### config.mk
export PLATFORM = asap7
export DESIGN_NAME = axi4_lite_master
export DESIGN_NICKNAME = d
export VERILOG_FILES = /design/src/rtl/axi4_lite_master_pkg.sv /design/src/rtl/axi4_lite_master.sv
export SDC_FILE = /design/constraint.sdc
export NUM_CORES = 1
export LEC_CHECK = 0
export ABC_AREA = 1
export BUFFER_PORTS_ARGS = -buffer_cell BUFx2_ASAP7_75t_R
export CORE_MARGIN = 1
export CORE_UTILIZATION = 45
export CORNER = WC
export DETAILED_ROUTE_END_ITERATION = 6
export PLACE_DENSITY = 0.8
export SYNTH_ARGS = -nofsm -noshare
export SYNTH_HDL_FRONTEND = slang
export SYNTH_SLANG_ARGS = --single-unit
### constraint.sdc
# times in ps, capacitances in fF
create_clock -name aclk -period 530 [get_ports aclk]
set_clock_uncertainty 20 [all_clocks]
set_input_delay 79.5 -clock aclk [delete_from_list [all_inputs] [get_ports aclk]]
set_output_delay 79.5 -clock aclk [all_outputs]
set_load 0.5 [all_outputs]
### src/rtl/axi4_lite_master_pkg.sv
// Shared AXI4-Lite definitions: response codes, command/response records and master FSM encoding.
// Build option AXI4_LITE_MST_TIMEOUT_EN enables the master's transaction watchdog.
package axi4_lite_master_pkg;

  localparam logic [1:0] RESP_OKAY   = 2'b00;
  localparam logic [1:0] RESP_EXOKAY = 2'b01;
  localparam logic [1:0] RESP_SLVERR = 2'b10;
  localparam logic [1:0] RESP_DECERR = 2'b11;

  localparam int DEFAULT_TIMEOUT_CYCLES = 1024;

  // Record layout for 32-bit sequencer-side command/response ports.
  typedef struct packed {
    logic        write;
    logic [31:0] addr;
    logic [31:0] wdata;
    logic [3:0]  wstrb;
  } axi_lite_cmd_t;

  typedef struct packed {
    logic        write;
    logic [31:0] rdata;
    logic [1:0]  resp;
  } axi_lite_rsp_t;

  typedef logic [2:0] mst_state_t;

  localparam mst_state_t ST_IDLE         = 3'd0;
  localparam mst_state_t ST_WR_ADDR_DATA = 3'd1;
  localparam mst_state_t ST_WR_RESP      = 3'd2;
  localparam mst_state_t ST_RD_ADDR      = 3'd3;
  localparam mst_state_t ST_RD_DATA      = 3'd4;
  localparam mst_state_t ST_RSP          = 3'd5;

endpackage

### src/rtl/axi4_lite_master.sv
// Single-outstanding AXI4-Lite initiator: command port in, AW/W/B or AR/R on the bus, response port out.
// Build option AXI4_LITE_MST_TIMEOUT_EN adds a per-phase watchdog and the sticky timeout_err output.
module axi4_lite_master
  import axi4_lite_master_pkg::*;
#(
  parameter int ADDR_WIDTH     = 32,
  parameter int DATA_WIDTH     = 32,
  parameter int TIMEOUT_CYCLES = DEFAULT_TIMEOUT_CYCLES,
  localparam int STRB_WIDTH    = DATA_WIDTH / 8
) (
  input  logic                  aclk,
  input  logic                  aresetn,
  input  logic                  cmd_valid,
  output logic                  cmd_ready,
  input  logic                  cmd_write,
  input  logic [ADDR_WIDTH-1:0] cmd_addr,
  input  logic [DATA_WIDTH-1:0] cmd_wdata,
  input  logic [STRB_WIDTH-1:0] cmd_wstrb,
  output logic                  rsp_valid,
  input  logic                  rsp_ready,
  output logic                  rsp_write,
  output logic [DATA_WIDTH-1:0] rsp_rdata,
  output logic [1:0]            rsp_resp,
`ifdef AXI4_LITE_MST_TIMEOUT_EN
  output logic                  timeout_err,
`endif
  output logic                  awvalid,
  input  logic                  awready,
  output logic [ADDR_WIDTH-1:0] awaddr,
  output logic [2:0]            awprot,
  output logic                  wvalid,
  input  logic                  wready,
  output logic [DATA_WIDTH-1:0] wdata,
  output logic [STRB_WIDTH-1:0] wstrb,
  input  logic                  bvalid,
  output logic                  bready,
  input  logic [1:0]            bresp,
  output logic                  arvalid,
  input  logic                  arready,
  output logic [ADDR_WIDTH-1:0] araddr,
  output logic [2:0]            arprot,
  input  logic                  rvalid,
  output logic                  rready,
  input  logic [DATA_WIDTH-1:0] rdata,
  input  logic [1:0]            rresp
);

  mst_state_t            state_q, state_d;
  logic                  awvalid_q, awvalid_d;
  logic                  wvalid_q, wvalid_d;
  logic                  bready_q, bready_d;
  logic                  arvalid_q, arvalid_d;
  logic                  rready_q, rready_d;
  logic [ADDR_WIDTH-1:0] addr_q, addr_d;
  logic [DATA_WIDTH-1:0] wdata_q, wdata_d;
  logic [STRB_WIDTH-1:0] wstrb_q, wstrb_d;
  logic                  rsp_valid_q, rsp_valid_d;
  logic                  rsp_write_q, rsp_write_d;
  logic [DATA_WIDTH-1:0] rsp_rdata_q, rsp_rdata_d;
  logic [1:0]            rsp_resp_q, rsp_resp_d;

  logic cmd_fire, aw_fire, w_fire, b_fire, ar_fire, r_fire, rsp_fire;

  assign cmd_ready = (state_q == ST_IDLE);
  assign cmd_fire  = cmd_valid & cmd_ready;
  assign aw_fire   = awvalid_q & awready;
  assign w_fire    = wvalid_q & wready;
  assign b_fire    = bready_q & bvalid;
  assign ar_fire   = arvalid_q & arready;
  assign r_fire    = rready_q & rvalid;
  assign rsp_fire  = rsp_valid_q & rsp_ready;

`ifdef AXI4_LITE_MST_TIMEOUT_EN
  localparam int TMO_W = $clog2(TIMEOUT_CYCLES + 1);

  logic [TMO_W-1:0] tmo_cnt_q, tmo_cnt_d;
  logic             timeout_err_q, timeout_err_d;
  logic             tmo_waiting, tmo_handshake, tmo_hit;

  assign tmo_waiting   = (state_q == ST_WR_ADDR_DATA) || (state_q == ST_WR_RESP) ||
                         (state_q == ST_RD_ADDR) || (state_q == ST_RD_DATA);
  assign tmo_handshake = aw_fire | w_fire | b_fire | ar_fire | r_fire;
  assign tmo_hit       = tmo_waiting && !tmo_handshake &&
                         (tmo_cnt_q == TMO_W'(TIMEOUT_CYCLES - 1));
`endif

  always_comb begin
    state_d     = state_q;
    awvalid_d   = awvalid_q;
    wvalid_d    = wvalid_q;
    bready_d    = bready_q;
    arvalid_d   = arvalid_q;
    rready_d    = rready_q;
    addr_d      = addr_q;
    wdata_d     = wdata_q;
    wstrb_d     = wstrb_q;
    rsp_valid_d = rsp_valid_q;
    rsp_write_d = rsp_write_q;
    rsp_rdata_d = rsp_rdata_q;
    rsp_resp_d  = rsp_resp_q;

    case (state_q)
      ST_IDLE: begin
        if (cmd_fire) begin
          addr_d = cmd_addr;
          if (cmd_write) begin
            wdata_d   = cmd_wdata;
            wstrb_d   = cmd_wstrb;
            awvalid_d = 1'b1;
            wvalid_d  = 1'b1;
            state_d   = ST_WR_ADDR_DATA;
          end else begin
            arvalid_d = 1'b1;
            state_d   = ST_RD_ADDR;
          end
        end
      end
      ST_WR_ADDR_DATA: begin
        // AW and W retire independently; the phase ends once neither is still pending.
        if (aw_fire) awvalid_d = 1'b0;
        if (w_fire)  wvalid_d  = 1'b0;
        if (!awvalid_d && !wvalid_d) begin
          bready_d = 1'b1;
          state_d  = ST_WR_RESP;
        end
      end
      ST_WR_RESP: begin
        if (b_fire) begin
          bready_d    = 1'b0;
          rsp_valid_d = 1'b1;
          rsp_write_d = 1'b1;
          rsp_rdata_d = '0;
          rsp_resp_d  = bresp;
          state_d     = ST_RSP;
        end
      end
      ST_RD_ADDR: begin
        if (ar_fire) begin
          arvalid_d = 1'b0;
          rready_d  = 1'b1;
          state_d   = ST_RD_DATA;
        end
      end
      ST_RD_DATA: begin
        if (r_fire) begin
          rready_d    = 1'b0;
          rsp_valid_d = 1'b1;
          rsp_write_d = 1'b0;
          rsp_rdata_d = rdata;
          rsp_resp_d  = rresp;
          state_d     = ST_RSP;
        end
      end
      ST_RSP: begin
        if (rsp_fire) begin
          rsp_valid_d = 1'b0;
          state_d     = ST_IDLE;
        end
      end
      default: state_d = ST_IDLE;
    endcase

`ifdef AXI4_LITE_MST_TIMEOUT_EN
    // Abandon the bus transaction; with bready/rready low a late B/R beat is never taken.
    if (tmo_hit) begin
      awvalid_d   = 1'b0;
      wvalid_d    = 1'b0;
      bready_d    = 1'b0;
      arvalid_d   = 1'b0;
      rready_d    = 1'b0;
      rsp_valid_d = 1'b1;
      rsp_write_d = (state_q == ST_WR_ADDR_DATA) || (state_q == ST_WR_RESP);
      rsp_rdata_d = DATA_WIDTH'(32'hDEADBEEF);
      rsp_resp_d  = RESP_SLVERR;
      state_d     = ST_RSP;
    end

    timeout_err_d = timeout_err_q | tmo_hit;
    if (!tmo_waiting || tmo_handshake || (state_d != state_q)) tmo_cnt_d = '0;
    else                                                       tmo_cnt_d = tmo_cnt_q + 1'b1;
`endif
  end

  always_ff @(posedge aclk or negedge aresetn) begin
    if (!aresetn) begin
      state_q     <= ST_IDLE;
      awvalid_q   <= 1'b0;
      wvalid_q    <= 1'b0;
      bready_q    <= 1'b0;
      arvalid_q   <= 1'b0;
      rready_q    <= 1'b0;
      addr_q      <= '0;
      wdata_q     <= '0;
      wstrb_q     <= '0;
      rsp_valid_q <= 1'b0;
      rsp_write_q <= 1'b0;
      rsp_rdata_q <= '0;
      rsp_resp_q  <= '0;
    end else begin
      state_q     <= state_d;
      awvalid_q   <= awvalid_d;
      wvalid_q    <= wvalid_d;
      bready_q    <= bready_d;
      arvalid_q   <= arvalid_d;
      rready_q    <= rready_d;
      addr_q      <= addr_d;
      wdata_q     <= wdata_d;
      wstrb_q     <= wstrb_d;
      rsp_valid_q <= rsp_valid_d;
      rsp_write_q <= rsp_write_d;
      rsp_rdata_q <= rsp_rdata_d;
      rsp_resp_q  <= rsp_resp_d;
    end
  end

`ifdef AXI4_LITE_MST_TIMEOUT_EN
  always_ff @(posedge aclk or negedge aresetn) begin
    if (!aresetn) begin
      tmo_cnt_q     <= '0;
      timeout_err_q <= 1'b0;
    end else begin
      tmo_cnt_q     <= tmo_cnt_d;
      timeout_err_q <= timeout_err_d;
    end
  end

  assign timeout_err = timeout_err_q;
`endif

  assign awvalid   = awvalid_q;
  assign awaddr    = addr_q;
  assign awprot    = 3'b000;
  assign wvalid    = wvalid_q;
  assign wdata     = wdata_q;
  assign wstrb     = wstrb_q;
  assign bready    = bready_q;
  assign arvalid   = arvalid_q;
  assign araddr    = addr_q;
  assign arprot    = 3'b000;
  assign rready    = rready_q;
  assign rsp_valid = rsp_valid_q;
  assign rsp_write = rsp_write_q;
  assign rsp_rdata = rsp_rdata_q;
  assign rsp_resp  = rsp_resp_q;

endmodule

### asap7_excerpts/config.mk
# From asap7/config.mk (excerpt)
# The design's config.mk overrides what is set with ?=.
export DONT_USE_CELLS          = *x1p*_ASAP7* *xp*_ASAP7*
export DONT_USE_CELLS          += SDF* ICG*
export MIN_ROUTING_LAYER       ?= M2
export MIN_CLK_ROUTING_LAYER   ?= M4
export MAX_ROUTING_LAYER       ?= M7
### asap7_excerpts/tech.lef
# From asap7/lef/asap7_tech_1x_201209.lef (excerpt)
LAYER M2
  TYPE ROUTING ;
  DIRECTION HORIZONTAL ;
  WIDTH 0.018 ;
  PITCH 0.045 0.036 ;
END M2
LAYER M3
  TYPE ROUTING ;
  DIRECTION VERTICAL ;
  PITCH 0.036 ;
  WIDTH 0.018 ;
END M3
LAYER M4
  TYPE ROUTING ;
  DIRECTION HORIZONTAL ;
  PITCH 0.048 ;
  WIDTH 0.024 ;
END M4
LAYER M5
  TYPE ROUTING ;
  DIRECTION VERTICAL ;
  PITCH 0.048 ;
  WIDTH 0.024 ;
END M5
LAYER M6
  TYPE ROUTING ;
  DIRECTION HORIZONTAL ;
  PITCH 0.064 ;
  WIDTH 0.032 ;
END M6
LAYER M7
  TYPE ROUTING ;
  DIRECTION VERTICAL ;
  PITCH 0.064 ;
  WIDTH 0.032 ;
  TYPE ROUTING ;
  DIRECTION VERTICAL ;
END M7
# From asap7/lef/asap7sc7p5t_28_R_1x_220121a.lef (excerpt)
SITE asap7sc7p5t
  CLASS CORE ;
  SIZE 0.054 BY 0.270 ;
END asap7sc7p5t
### asap7_excerpts/setRC.tcl
# From asap7/setRC.tcl (excerpt)
# kohm/um and fF/um, for estimates until the routed wires are extracted.
set_layer_rc -layer M2 -resistance 4.62311E-02 -capacitance 1.84542E-01
set_layer_rc -layer M3 -resistance 3.63251E-02 -capacitance 1.53955E-01
set_layer_rc -layer M4 -resistance 2.03083E-02 -capacitance 1.89434E-01
set_layer_rc -layer M5 -resistance 1.93005E-02 -capacitance 1.71593E-01
set_layer_rc -layer M6 -resistance 1.18619E-02 -capacitance 1.76146E-01
set_layer_rc -layer M7 -resistance 1.25311E-02 -capacitance 1.47030E-01
set_wire_rc -signal -resistance 3.23151E-02 -capacitance 1.73323E-01
set_wire_rc -clock -resistance 5.13971E-02 -capacitance 1.44549E-01
### asap7_excerpts/cells.lib
/* Excerpt of the cell library that the flow read, with its values unchanged. Cells: for some kinds
   of gate, the type with the most total area after synthesis of the first run. Some cells of the
   worst setup path after synthesis of the first run are included. Some of that path's arcs have
   their delay table, in full. Units and nominal conditions, the same in each file, are given once.
   Other cells, attributes and tables are omitted. */
/* asap7/lib/NLDM/asap7sc7p5t_INVBUF_RVT_SS_nldm_220122.lib.gz */
library (asap7sc7p5t_INVBUF_RVT_SS_nldm_211120) {
  delay_model : table_lookup;
  capacitive_load_unit (1,ff);
  leakage_power_unit : "1pW";
  time_unit : "1ps";
  voltage_unit : "1V";
  nom_temperature : 100;
  nom_voltage : 0.63;
  operating_conditions (PVT_0P63V_100C) {
    process : 1;
    temperature : 100;
    voltage : 0.63;
  }
  lu_table_template (delay_template_7x7_x1) {
    variable_1 : input_net_transition;
    variable_2 : total_output_net_capacitance;
  }
  cell (BUFx12f_ASAP7_75t_R) {
    area : 0.26244;
    pin (Y) {
      direction : output;
      function : "A";
      timing () {
        related_pin : "A";
        timing_sense : positive_unate;
        timing_type : combinational;
        cell_rise (delay_template_7x7_x1) {
          index_1 ("5, 10, 20, 40, 80, 160, 320");
          index_2 ("5.76, 11.52, 23.04, 46.08, 92.16, 184.32, 368.64");
          values ( \
            "20.9181, 24.8557, 31.7963, 44.8584, 70.4563, 121.402, 223.122", \
            "22.8209, 26.7596, 33.6961, 46.7635, 72.3666, 123.319, 225.032", \
            "26.4584, 30.3715, 37.3318, 50.3473, 75.9606, 126.935, 228.668", \
            "32.95, 36.8993, 43.8158, 56.9376, 82.5666, 133.532, 235.264", \
            "42.113, 46.1799, 53.2984, 66.4738, 92.1066, 143.016, 244.75", \
            "54.9534, 59.3618, 66.6964, 79.9182, 105.558, 156.542, 258.21", \
            "72.1665, 77.2751, 85.1705, 98.586, 124.202, 175.113, 277.101" \
          );
        }
      }
    }
    pin (A) {
      direction : input;
      capacitance : 2.17579;
    }
  }
  cell (INVx1_ASAP7_75t_R) {
    area : 0.04374;
    leakage_power () {
      value : 707.158;
    }
    pin (Y) {
      direction : output;
      function : "!A";
    }
    pin (A) {
      direction : input;
      capacitance : 0.578766;
    }
  }
}
/* asap7/lib/NLDM/asap7sc7p5t_OA_RVT_SS_nldm_211120.lib.gz */
library (asap7sc7p5t_OA_RVT_SS_nldm_211120) {
  cell (OAI22x1_ASAP7_75t_R) {
    area : 0.1458;
    leakage_power () {
      value : 2409.13;
    }
    pin (Y) {
      direction : output;
      function : "(!A1 * !A2) + (!B1 * !B2)";
    }
    pin (A1) {
      direction : input;
      capacitance : 0.986373;
    }
    pin (A2) {
      direction : input;
      capacitance : 1.12479;
    }
    pin (B1) {
      direction : input;
      capacitance : 0.900174;
    }
    pin (B2) {
      direction : input;
      capacitance : 1.03847;
    }
  }
}
/* asap7/lib/NLDM/asap7sc7p5t_SEQ_RVT_SS_nldm_220123.lib */
library (asap7sc7p5t_SEQ_RVT_SS_nldm_220123) {
  cell (DFFASRHQNx1_ASAP7_75t_R) {
    area : 0.37908;
    leakage_power () {
      value : 4004.39;
    }
    pin (QN) {
      direction : output;
      function : "IQN";
    }
    pin (CLK) {
      direction : input;
      capacitance : 0.433982;
    }
    pin (D) {
      direction : input;
      capacitance : 0.527811;
    }
    pin (RESETN) {
      direction : input;
      capacitance : 0.704025;
    }
    pin (SETN) {
      direction : input;
      capacitance : 1.02641;
    }
    ff (IQN,IQNN) {
      clear : "!SETN";
      clocked_on : "CLK";
      next_state : "!D";
      preset : "!RESETN";
    }
  }
}
/* asap7/lib/NLDM/asap7sc7p5t_SIMPLE_RVT_SS_nldm_211120.lib.gz */
library (asap7sc7p5t_SIMPLE_RVT_SS_nldm_211120) {
  lu_table_template (delay_template_7x7_x1) {
    variable_1 : input_net_transition;
    variable_2 : total_output_net_capacitance;
  }
  cell (NOR2x2_ASAP7_75t_R) {
    area : 0.1458;
    pin (Y) {
      direction : output;
      function : "(!A * !B)";
      timing () {
        related_pin : "B";
        timing_sense : negative_unate;
        timing_type : combinational;
        cell_fall (delay_template_7x7_x1) {
          index_1 ("5, 10, 20, 40, 80, 160, 320");
          index_2 ("1.44, 2.88, 5.76, 11.52, 23.04, 46.08, 92.16");
          values ( \
            "10.3059, 13.9895, 21.1008, 35.1225, 63.0514, 118.84, 230.519", \
            "12.0117, 15.7406, 22.9417, 36.9486, 64.8714, 120.69, 232.24", \
            "15.6109, 19.4243, 26.5561, 40.7421, 68.6444, 124.404, 235.833", \
            "20.764, 25.9905, 34.0992, 48.1849, 76.2921, 132.044, 243.336", \
            "28.0662, 35.3628, 46.5631, 63.4651, 91.5749, 147.092, 258.34", \
            "38.5984, 48.7032, 64.3616, 87.7314, 122.444, 178.716, 288.761", \
            "54.1154, 67.5355, 89.3344, 121.215, 169.709, 239.811, 352.845" \
          );
        }
      }
    }
    pin (A) {
      direction : input;
      capacitance : 1.81013;
    }
    pin (B) {
      direction : input;
      capacitance : 1.92722;
    }
  }
}
* The excerpt's cells in the synthesized netlist of the first run
** Cells by type
- DFFASRHQNx1 :: count 112, area 42.457 µm²
- INVx1 :: count 150, area 6.561 µm²
- OAI22x1 :: count 33, area 4.811 µm²
- BUFx12f :: count 13, area 3.412 µm²
- NOR2x2 :: count 3, area 0.437 µm²
- other types (24) :: count 263, area 24.305 µm²
- total :: count 574, area 81.983 µm²

* Slew, load and delay along the worst setup path after synthesis of the first run
Ideal clock, no wire load.
** Start of the path
- Path type :: reg2reg
- Launch clock arrival :: 0.0 ps
** Arcs
- DFFASRHQNx1 :: pins CLK->QN, transitions rise->rise, input slew 0.0 ps, fanout 1, load capacitance 2.18 fF, cell delay 88.6 ps
- BUFx12f :: pins A->Y, transitions rise->rise, input slew 52.1 ps, fanout 10, load capacitance 10.55 fF, cell delay 39.0 ps
- NAND2x2 :: pins B->Y, transitions rise->fall, input slew 21.1 ps, fanout 2, load capacitance 2.42 fF, cell delay 16.6 ps
- NOR2x2 :: pins B->Y, transitions fall->rise, input slew 18.5 ps, fanout 6, load capacitance 5.34 fF, cell delay 29.0 ps
- NAND2x2 :: pins B->Y, transitions rise->fall, input slew 45.2 ps, fanout 3, load capacitance 4.06 fF, cell delay 27.1 ps
- NAND2x2 :: pins A->Y, transitions fall->rise, input slew 31.2 ps, fanout 3, load capacitance 3.84 fF, cell delay 32.3 ps
- NOR2x2 :: pins B->Y, transitions rise->fall, input slew 40.7 ps, fanout 9, load capacitance 11.90 fF, cell delay 49.4 ps
- BUFx12f :: pins A->Y, transitions fall->fall, input slew 70.4 ps, fanout 10, load capacitance 8.98 fF, cell delay 45.5 ps
- OAI22x1 :: pins B1->Y, transitions fall->rise, input slew 18.1 ps, fanout 1, load capacitance 0.53 fF, cell delay 19.7 ps
** At the end point
- Data arrival time :: 347.3 ps
- Data required time :: 469.8 ps
- Setup slack :: 122.5 ps

==> results.json, run 1 <==
{
  "status": "completed",
  "drc": 0,
  "path_clk_slew_ps": 48,
  "ir_worst_vdd_mv": 2.594,
  "endpoint_kind": "output pin",
  "rows": 49,
  "cts_tree": "built",
  "drv_cap": 0,
  "crit_path_max_fanout": 33,
  "drive_above_1_share_pct": 44.90,
  "crit_chain": "BUFx2 -> NAND2x2 -> INVx2 -> BUFx3 -> BUFx2",
  "dpl.hpwl_um": 1407,
  "antennaDiodeCount": 0,
  "globalRouteTotalUtil_pct": 9.684,
  "fp.dieW_um": 15.50,
  "synthSimpleGateAreaFrac_pct": 14.80,
  "area_growth_pct": 38.88,
  "grt_pass1_wl_um": 3031,
  "htreeDepth": 3,
  "first_global_vias": 6283,
  "setup_viol": 0,
  "drt-m2-wl_um": 648,
  "critPathLaunchType": "flip-flop",
  "initial_core_util_pct": 46.09,
  "worstHoldStart": "rdata[9]",
  "cts_resized": 0,
  "r2r_cells": 8,
  "slew_headroom_pct": 31.18,
  "io_buffer_count": 255,
  "rsz0062_at_grt": "false",
  "crit_buf_inv": 4,
  "clock_latency_ps": 98,
  "path_common_cell": "BUFx2",
  "route.m3.wl_um": 956,
  "reg2reg_to": "rsp_rdata[6]$_DFFE_PN0P_",
  "gp_congestion": 0.5712,
  "wl_per_cell_um": 1.760,
  "synth_fa_ha_area_share_pct": 0,
  "clock_path_buffers": 2,
  "nNetsFinal": 1149,
  "ys_ff_latch": 112,
  "drt_pass1_iterations": 4,
  "die_y_um": 15.50,
  "rr_startpoint": "state_q[1]$_DFFE_PN0P_",
  "postRouteAntennaNets": 0,
  "r2r_slack_ps": 33,
  "synth_comb_area_leader": "buffers and inverters",
  "crit_required_ps": 431,
  "power_per_cell_area_mw_per_mm2": 8163,
  "critPathKind": "flip-flop to output pin",
  "vias": 6676,
  "worstHoldEndpoint": "rsp_rdata[9]$_DFFE_PN0P_",
  "slew_viol_final": 0,
  "cts_inserted_buffers": 9,
  "io_pins": 262,
  "fmax_mhz": 1949,
  "synthCells": 574,
  "p_leak_nw": 1125,
  "drt-vias-per-instance": 5.866,
  "path_delay_family": "buffers and inverters",
  "overflow": 0,
  "synth-compound-area-share_pct": 16.18,
  "worst_pin_slew_ps": 220.2,
  "cpPeakStageDelay_ps": 101,
  "synth.distinct_cells": 29,
  "dr_wl_m4_um": 251,
  "min_path_cells": 4,
  "grt_max_degree": 69,
  "min_period_over_period_pct": 96.83,
  "setup_tns_ps": 0,
  "cts_root_buffer": "BUFx4",
  "yosysWarnings": 1,
  "fin_crit_ps": 513.2,
  "finalWirelength_um": 2003,
  "hold_violations": 0,
  "hold_path_class": "input pin to flip-flop",
  "core_sq_um": 177.9,
  "syn_area_sq_um": 81.98,
  "seq_area_frac_synth_pct": 51.79,
  "maxUsedRoutingLayer": "M5",
  "yosys.area_share.xor_xnor_pct": 0,
  "fp.dieArea_sq_um": 240.2,
  "worst_hold_slack_ps": 5.576,
  "drtIter0Drc": 158,
  "cpMaxStageDelayCell": "DFFASRHQNx1",
  "syn_avg_cell_area_sq_um": 0.1428,
  "cp.arrival_ps": 414,
  "cts.sinks": 112
}
power breakdown:
part | internal, W | switching (W)
combinational | 0.000245 | 0.000232
clock | 0.0000387 | 0.0000659
sequential | 0.000299 | 0.0000485
total | 0.000582 | 0.000346
per-layer routing:
metal,track usage [%],vias up
M1,-,2513
M2,20.54,3433
M3,18.89,581
M4,3.799,149
M5,4.538,0
M6,0,0
M7,0,-
worst min-delay path, stage by stage:
cell,delay (ps)
BUFx2,23
BUFx2,26
INVx1,12
OAI22x1,12
synthesized netlist by cell type, drive strengths merged:
master / number / area share (%)
AND2: 6 / 0.71
AND3: 35 / 3.9
AND4: 1 / 0.14
AO21: 71 / 8.1
AOI21: 2 / 0.28
BUF: 65 / 9.1
DFFASRHQN: 112 / 52
INV: 151 / 8.1
NAND2: 18 / 2.3
NAND3: 5 / 0.98
NOR2: 53 / 5.9
NOR3: 3 / 0.59
OA21: 4 / 0.50
OAI21: 10 / 1.4
OAI22: 33 / 5.9
OR3: 2 / 0.21
OR4: 1 / 0.14
TIEHI: 1 / 0.053
TIELO: 1 / 0.053
layout by cell type, fill, tap and decap left out, drive strengths merged:
| master | count |
|---|---|
| AND2 | 6 |
| AND3 | 35 |
| AND4 | 1 |
| AO21 | 71 |
| AOI21 | 2 |
| BUF | 410 |
| DFFASRHQN | 112 |
| INV | 156 |
| NAND2 | 18 |
| NAND3 | 5 |
| NOR2 | 53 |
| NOR3 | 3 |
| OA21 | 4 |
| OAI21 | 10 |
| OAI22 | 33 |
| OR3 | 2 |
| OR4 | 1 |
| TIEHI | 112 |
| TIELO | 6 |
area by class of cell:
| class | count | area, sq um |
|---|---|---|
| inverter | 151 | 6.619 |
| timing repair buffer | 399 | 29.61 |
| clock inverter | 5 | 0.4811 |
| tie | 118 | 5.161 |
| tap | 98 | 2.858 |
| fill | 834 | 64.04 |
| multi-input combinational | 244 | 25.40 |
| sequential | 112 | 42.46 |
| clock buffer | 11 | 1.268 |
through the flow:
stage	instances	util [%]	instance area (sq um)	power [W]	worst slack, ps
finish	1138	64.00	113.9	0.0009294	16.81
global route	1138	64.00	113.9	0.0009664	2.068
CTS	1105	62.65	111.5	0.0009264	21.95
detailed placement	994	57.77	102.8	0.0008121	38.01
global placement	994	57.77	102.8	0.0008062	43.46
floorplan	690	-	87.06	0.0006987	122.5
flip-flops by register name, indices dropped and copies added (netlist names), 2 cells and up:
name,count
araddr,32
rsp_rdata,32
rsp_resp,2
wstrb,4
wdata,32
state_q,3
cells by family (layout without fill, tap and decap cells):
group | count (synthesis) | in the layout
buf+inv | 216 | 566
simple gates | 124 | 124
compound gates | 120 | 120
flops | 112 | 112
other cells | 2 | 118
timing repair:
item,in CTS,in global routing
hold buffers,92,33
setup buffers,3,0
endpoints found under the hold margin,154,33
endpoints found under the setup margin,1,0
worst max-delay path by stage:
stage	startpoint	end	depth (start not counted)
finish	state_q[0]$_DFFE_PN0P_	cmd_ready	5
global route	state_q[0]$_DFFE_PN0P_	cmd_ready	5
CTS	state_q[0]$_DFFE_PN0P_	cmd_ready	5
detailed placement	state_q[1]$_DFFE_PN0P_	rsp_rdata[6]$_DFFE_PN0P_	7
global placement	state_q[1]$_DFFE_PN0P_	rsp_rdata[7]$_DFFE_PN0P_	7
floorplan	state_q[0]$_DFFE_PN0P_	rsp_rdata[10]$_DFFE_PN0P_	8
(Power assumes the default switching activity.)
==> run 2, diff against run 1 <==
==> constraint.sdc (replaced) <==
# times in ps, capacitances in fF
create_clock -name aclk -period 530 [get_ports aclk]
set_clock_uncertainty 20 [all_clocks]
set_input_delay 106 -clock aclk [delete_from_list [all_inputs] [get_ports aclk]]
set_output_delay 106 -clock aclk [all_outputs]
set_load 0.5 [all_outputs]
==> run 2 against run 1 <==
Compared with the run above:
- sequential share of layout area is 2.2 points higher
- via count down 9.3%
- die area did not move
- core utilization down 3.6 points
- power shrank 1.2%
- critical path type unchanged
- largest cell class unchanged
- highest routed layer unchanged
==> results.json, run 2 (synthesis gave the netlist of run 1 again) <==
{
  "overflow": 0,
  "slew_headroom_pct": 29.23,
  "first_global_vias": 5795,
  "rsz0062_at_grt": "false",
  "finalWirelength_um": 1827,
  "use_m4_pct": 3.929,
  "busiest_layer": "M2",
  "core_sq_um": 177.9,
  "drv_cap": 0,
  "pre_cts_ws_ps": 37.51,
  "grt_util_m2_pct": 19.74,
  "p_leak_nw": 1038,
  "clock_path_buffers": 2,
  "critPathLaunchType": "flip-flop",
  "clock_latency_ps": 99,
  "rows": 49,
  "ir_worst_vdd_mv": 2.500,
  "gp_congestion": 0.5715,
  "grt_max_degree": 67,
  "cts_root_buffer": "BUFx4",
  "setup_tns_ps": 0,
  "worst_pin_slew_ps": 226.5,
  "io_buffer_count": 255,
  "path_delay_family": "flip-flops",
  "initial_core_util_pct": 46.09,
  "finalInstanceArea_sq_um": 107.5,
  "setup_viol": 0,
  "vias": 6057,
  "drt_pass1_iterations": 4,
  "grt_pass1_wl_um": 2806,
  "crit_chain": "AND2x4 -> NAND2x2 -> INVx2 -> BUFx6f -> BUFx2",
  "cpPeakStageDelay_ps": 109,
  "cts.sinks": 112,
  "crit_required_ps": 404,
  "fp.dieArea_sq_um": 240.2,
  "path_clk_slew_ps": 50,
  "drive_above_1_share_pct": 39.43,
  "fillCellCount": 929,
  "die_y_um": 15.50,
  "hold_path_class": "input pin to asynchronous set/reset pin",
  "multi_input_area_sq_um": 25.40,
  "final_common_cell": "BUFx2",
  "final_cell_mix": "BUFx2 (293), INVx1 (150), DFFASRHQNx1 (112), TIEHIx1 (112), NOR2x1 (50)",
  "fp.dieW_um": 15.50,
  "drc": 0,
  "area_growth_pct": 31.16,
  "wl_per_cell_um": 1.750,
  "layout_setup_ws_ps": 19.17,
  "min_period_over_period_pct": 96.38,
  "placedCellCount": 994,
  "crit_buf_inv": 3,
  "power_per_cell_area_mw_per_mm2": 8541,
  "status": "completed",
  "cpMaxStageDelayCell": "DFFASRHQNx1",
  "total_power_w": 0.0009184,
  "fin_crit_ps": 510.8,
  "dpl.hpwl_um": 1402,
  "postPlaceCellArea_sq_um": 102.7,
  "antennaDiodeCount": 0,
  "htreeDepth": 3,
  "final_cell_count_no_fill": 1044,
  "globalRouteTotalUtil_pct": 9.016,
  "critPathKind": "flip-flop to output pin",
  "grt_util_m3_pct": 16.44,
  "postRouteAntennaNets": 0,
  "nNetsFinal": 1055,
  "cts_inserted_buffers": 9,
  "drtIter0Drc": 201,
  "fmax_mhz": 1958,
  "endpoint_kind": "output pin",
  "hold_violations": 0,
  "cp.arrival_ps": 385,
  "slew_viol_final": 0,
  "drt-vias-per-instance": 5.802,
  "io_pins": 262,
  "cts_tree": "built",
  "crit_path_max_fanout": 33,
  "final-seq-area_sq_um": 42.46
}
-- run 2: cell type report --
class | count | share of cell area (%)
multi-input cells | 244 | 23.62
repair buffers | 305 | 21.17
flip-flops and latches | 112 | 39.48
tie cells | 118 | 4.800
inverters | 151 | 6.156
clock buffers | 11 | 1.234
clock inverters | 5 | 0.8814
well taps | 98 | 2.658
-- run 2: what timing repair did --
action                                  in CTS  in global routing
endpoints found under the setup margin       1                  1
setup buffers                                3                  0
hold endpoints to repair                    10                 21
hold buffers                                10                 21
gates resized for setup                      0                  2
-- run 2: report_power, final --
group	total, W	switching (W)	internal (W)
Sequential	0.000347	0.0000480	0.000299
Clock	0.000110	0.0000676	0.0000420
Combinational	0.000462	0.000223	0.000237
-- run 2: through the flow --
step,hold WS (ps),util [%]
after detailed placement,63.18,57.75
after floorplan,57.75,-
final,7.372,60.45
after CTS,0.1353,59.56
after global placement,62.47,57.75
after global routing,0.4967,60.45
-- run 2: final timing paths --
path                                          from                         to  slack [ps]  depth (start not counted)
min in group aclk                     cmd_wdata[1]       wdata[1]$_DFFE_PN0P_           9                          2
max                         state_q[2]$_DFFE_PN0P_                  cmd_ready          19                          5
max in group asynchronous                  aresetn      wdata[13]$_DFFE_PN0P_         339                          2
max reg2reg                 state_q[1]$_DFFE_PN0P_  rsp_rdata[29]$_DFFE_PN0P_          26                          8
min reg2reg                rsp_resp[0]$_DFFE_PN0P_    rsp_resp[0]$_DFFE_PN0P_          62                          1
min                                        aresetn   rsp_rdata[8]$_DFFE_PN0P_           7                          1
-- run 2: per-layer routing --
metal | vias to the layer above | routed length [um]
M6 | 0 | 0
M4 | 155 | 219
M2 | 3111 | 641
M5 | 0 | 152
M7 | - | 0
M3 | 466 | 814
M1 | 2325 | -
==> run 3, diff against run 2 <==
--- a/config.mk
+++ b/config.mk
@@ -5,13 +5,13 @@
 export SDC_FILE = /design/constraint.sdc
 export NUM_CORES = 1
 export LEC_CHECK = 0
-export ABC_AREA = 1
 export BUFFER_PORTS_ARGS = -buffer_cell BUFx2_ASAP7_75t_R
 export CORE_MARGIN = 1
 export CORE_UTILIZATION = 45
 export CORNER = WC
 export DETAILED_ROUTE_END_ITERATION = 6
-export PLACE_DENSITY = 0.8
+export GPL_TIMING_DRIVEN = 0
+export PLACE_DENSITY = 0.81
 export SYNTH_ARGS = -nofsm -noshare
 export SYNTH_HDL_FRONTEND = slang
 export SYNTH_SLANG_ARGS = --single-unit
==> run 3 against run 2 <==
Compared with the run above:
- cell count increased by 0.86%
- synthesized cell count fell by 3.5%
- combinational power down 95%
- worst setup slack better by 24 ps
- sequential cell count stayed put
- clock-buffer cell count shrank 1
- core utilization grew 3.2 points
- sequential power down 57%
- die area down 4.6%
- critical path type is now flip-flop to flip-flop
==> results.json, run 3 <==
{
  "status": "completed",
  "gp_congestion": 0.5890,
  "critPathKind": "flip-flop to flip-flop",
  "cts_setup_buffers": 0,
  "synthCells": 554,
  "final_cell_count_no_fill": 1053,
  "cts_resized": 0,
  "synth_largest_area_cell": "DFFASRHQNx1",
  "drive_above_1_share_pct": 42.11,
  "cpPeakStageDelay_ps": 142,
  "drt_pass1_iterations": 3,
  "syn_avg_cell_area_sq_um": 0.1402,
  "wl_per_cell_um": 1.711,
  "nNetsFinal": 1066,
  "initial_core_util_pct": 45.88,
  "clockPowerShare_pct": 37.7,
  "setup_tns_ps": 0,
  "synth_most_common_cell": "DFFASRHQNx1",
  "cts_root_buffer": "BUFx4",
  "fin_crit_ps": 486.8,
  "seq_area_frac_synth_pct": 54.64,
  "critPathLaunchType": "flip-flop",
  "htreeDepth": 3,
  "globalRouteTotalUtil_pct": 9.491,
  "fp.dieW_um": 15.14,
  "io_buffer_count": 255,
  "ir_worst_vdd_mv": 1.247,
  "fmax_mhz": 2054,
  "power_per_cell_area_mw_per_mm2": 2572,
  "finalInstanceArea_sq_um": 107.7,
  "antennaDiodeCount": 0,
  "grt_pass1_wl_um": 2822,
  "route.m3.wl_um": 810,
  "rsz0062_at_grt": "false",
  "io_pins": 262,
  "overflow": 0,
  "yosysWarnings": 1,
  "drt-vias-per-instance": 5.812,
  "slew_headroom_pct": 63.82,
  "combPwrFrac_pct": 8.9,
  "drv_cap": 0,
  "ys_ff_latch": 112,
  "final_cell_mix": "BUFx2 (325), DFFASRHQNx1 (112), TIEHIx1 (112)",
  "switching_power_w": 0.00008309,
  "vias": 6120,
  "postPlaceCellArea_sq_um": 105.0,
  "placedCellCount": 1023,
  "clock_path_buffers": 2,
  "fillCellCount": 917,
  "first_global_vias": 5859,
  "crit_required_ps": 581,
  "grt_max_degree": 47,
  "synth.distinct_cells": 31,
  "crit_path_max_fanout": 10,
  "cts_inserted_buffers": 9,
  "worst_pin_slew_ps": 115.8,
  "rows": 48,
  "core_sq_um": 169.4,
  "min_period_over_period_pct": 91.85,
  "finalWirelength_um": 1802,
  "postRouteAntennaNets": 0,
  "p_leak_nw": 1333,
  "synthTopCellsByArea": "DFFASRHQNx1 (55%), AO21x1 (8.2%), NOR2x1 (8.1%)",
  "cp.arrival_ps": 538,
  "cpMaxStageDelayCell": "DFFASRHQNx1",
  "drc": 0,
  "crit_chain": "NAND2x2 -> AOI211x1 -> OR4x2 -> BUFx6f -> NAND2x1 -> OA21x2",
  "synthFlopType": "DFFASRHQNx1",
  "hold_buffers": 1,
  "path_clk_slew_ps": 53,
  "cts.sinks": 112,
  "setup_viol": 0,
  "die_y_um": 15.14,
  "fp.dieArea_sq_um": 229.2,
  "switching_share_pct": 29.99,
  "synthTopCellsByCount": "DFFASRHQNx1 (112), INVx1 (111), AO21x1 (73), NOR2x1 (72), BUFx2 (56)",
  "hold_violations": 0,
  "drt-m2-wl_um": 567,
  "dpl.hpwl_um": 1435,
  "syn_area_sq_um": 77.70,
  "area_growth_pct": 38.64,
  "worst_hold_slack_ps": 6.170,
  "dr_wl_m4_um": 244,
  "p_seq_share_pct": 53.4,
  "synth_top_area_share_pct": 54.64,
  "p_int_w": 0.0001926,
  "cts_tree": "built",
  "hold_path_class": "input pin to flip-flop",
  "slew_viol_final": 0,
  "async_flop_share_pct": 100.0,
  "final_common_cell": "BUFx2",
  "clock_latency_ps": 99,
  "drtIter0Drc": 110,
  "endpoint_kind": "flip-flop"
}
## run 3: changes by cell type after synthesis, moves of 5 or more
cell | previous run | this run
AND3x1 | 34 | 5
AO21x1 | 41 | 73
AO21x2 | 30 | 0
AO32x1 | 0 | 34
BUFx12f | 13 | 0
BUFx2 | 47 | 56
BUFx3 | 3 | 33
INVx1 | 150 | 111
NAND2x1 | 13 | 6
NAND3x1 | 5 | 0
NOR2x1 | 50 | 72
OAI21x1 | 10 | 2
OAI22x1 | 33 | 1
## run 3: logic make-up after synthesis
| logic type | count (synthesis) | synth area share (%) |
|---|---|---|
| AO/OA/AOI/OAI | 125 | 16.19 |
| other | 2 | 0.1126 |
| AND/OR/NAND/NOR | 103 | 12.01 |
| XOR/XNOR | 1 | 0.2064 |
| flip-flops | 112 | 54.64 |
| buffers and inverters | 211 | 16.83 |
## run 3: path summary, 6_finish.rpt
kind / startpoint / to / slack (ps) / depth (start not counted)
worst min-delay path: cmd_wdata[13] / wdata[13]$_DFFE_PN0P_ / 6 / 2
min in group asynchronous: aresetn / wdata[11]$_DFFE_PN0P_ / 13 / 2
worst max-delay path: state_q[1]$_DFFE_PN0P_ / rsp_resp[0]$_DFFE_PN0P_ / 43 / 6
worst min register to register: rsp_write$_DFFE_PN0P_ / rsp_write$_DFFE_PN0P_ / 65 / 1
worst max register to register: state_q[1]$_DFFE_PN0P_ / rsp_resp[0]$_DFFE_PN0P_ / 43 / 6
max in group asynchronous: aresetn / araddr[26]$_DFFE_PN0P_ / 335 / 3
## run 3: power groups by stage
stage / Sequential (W) / Clock [W] / Combinational [W]
CTS: 0.000148 / 0.000106 / 0.0000231
global placement: 0.000154 / 0 / 0.0000212
global route: 0.000148 / 0.000111 / 0.0000262
finish: 0.000148 / 0.000104 / 0.0000246
detailed placement: 0.000153 / 0 / 0.0000230
floorplan: 0.000153 / 0 / 0.00000598
## run 3: worst max-delay path, delay by kind of cell (launching register included)
family,cells,cell delay (ps)
and+or+nand+nor,3,173
AOI/OAI and AO/OA,2,72
DFF,1,142
buffers and inverters,1,46
## run 3: per-layer routing
layer / global-route usage (%) / share of wire (%) / vias up
M7: 0 / 0 / -
M6: 0 / 0 / 0
M5: 5.915 / 9.9 / 0
M4: 4.054 / 14 / 172
M3: 17.90 / 45 / 490
M2: 19.28 / 31 / 3102
M1: - / - / 2356
## run 3: area by class of cell
type | count | area (sq um) | share of cell area (%)
flip-flops and latches | 112 | 42.46 | 39.42
repair buffers | 271 | 20.41 | 18.95
plain buffers | 97 | 8.048 | 7.472
tie cells | 118 | 5.161 | 4.792
well taps | 96 | 2.799 | 2.599
clock buffers | 10 | 0.9914 | 0.9204
multi-input cells | 229 | 22.07 | 20.49
clock inverters | 6 | 0.7436 | 0.6903
inverters | 114 | 5.030 | 4.670
## run 3: through the flow
stage | utilization, % | total power (W) | setup WS [ps]
final | 63.60 | 0.0002771 | 43.17
after CTS | 63.04 | 0.0002772 | 44.67
after global placement | 61.50 | 0.0001754 | 52.96
after global routing | 63.60 | 0.0002854 | 26.51
after floorplan | - | 0.0001593 | 87.66
after detailed placement | 61.97 | 0.0001762 | 56.75
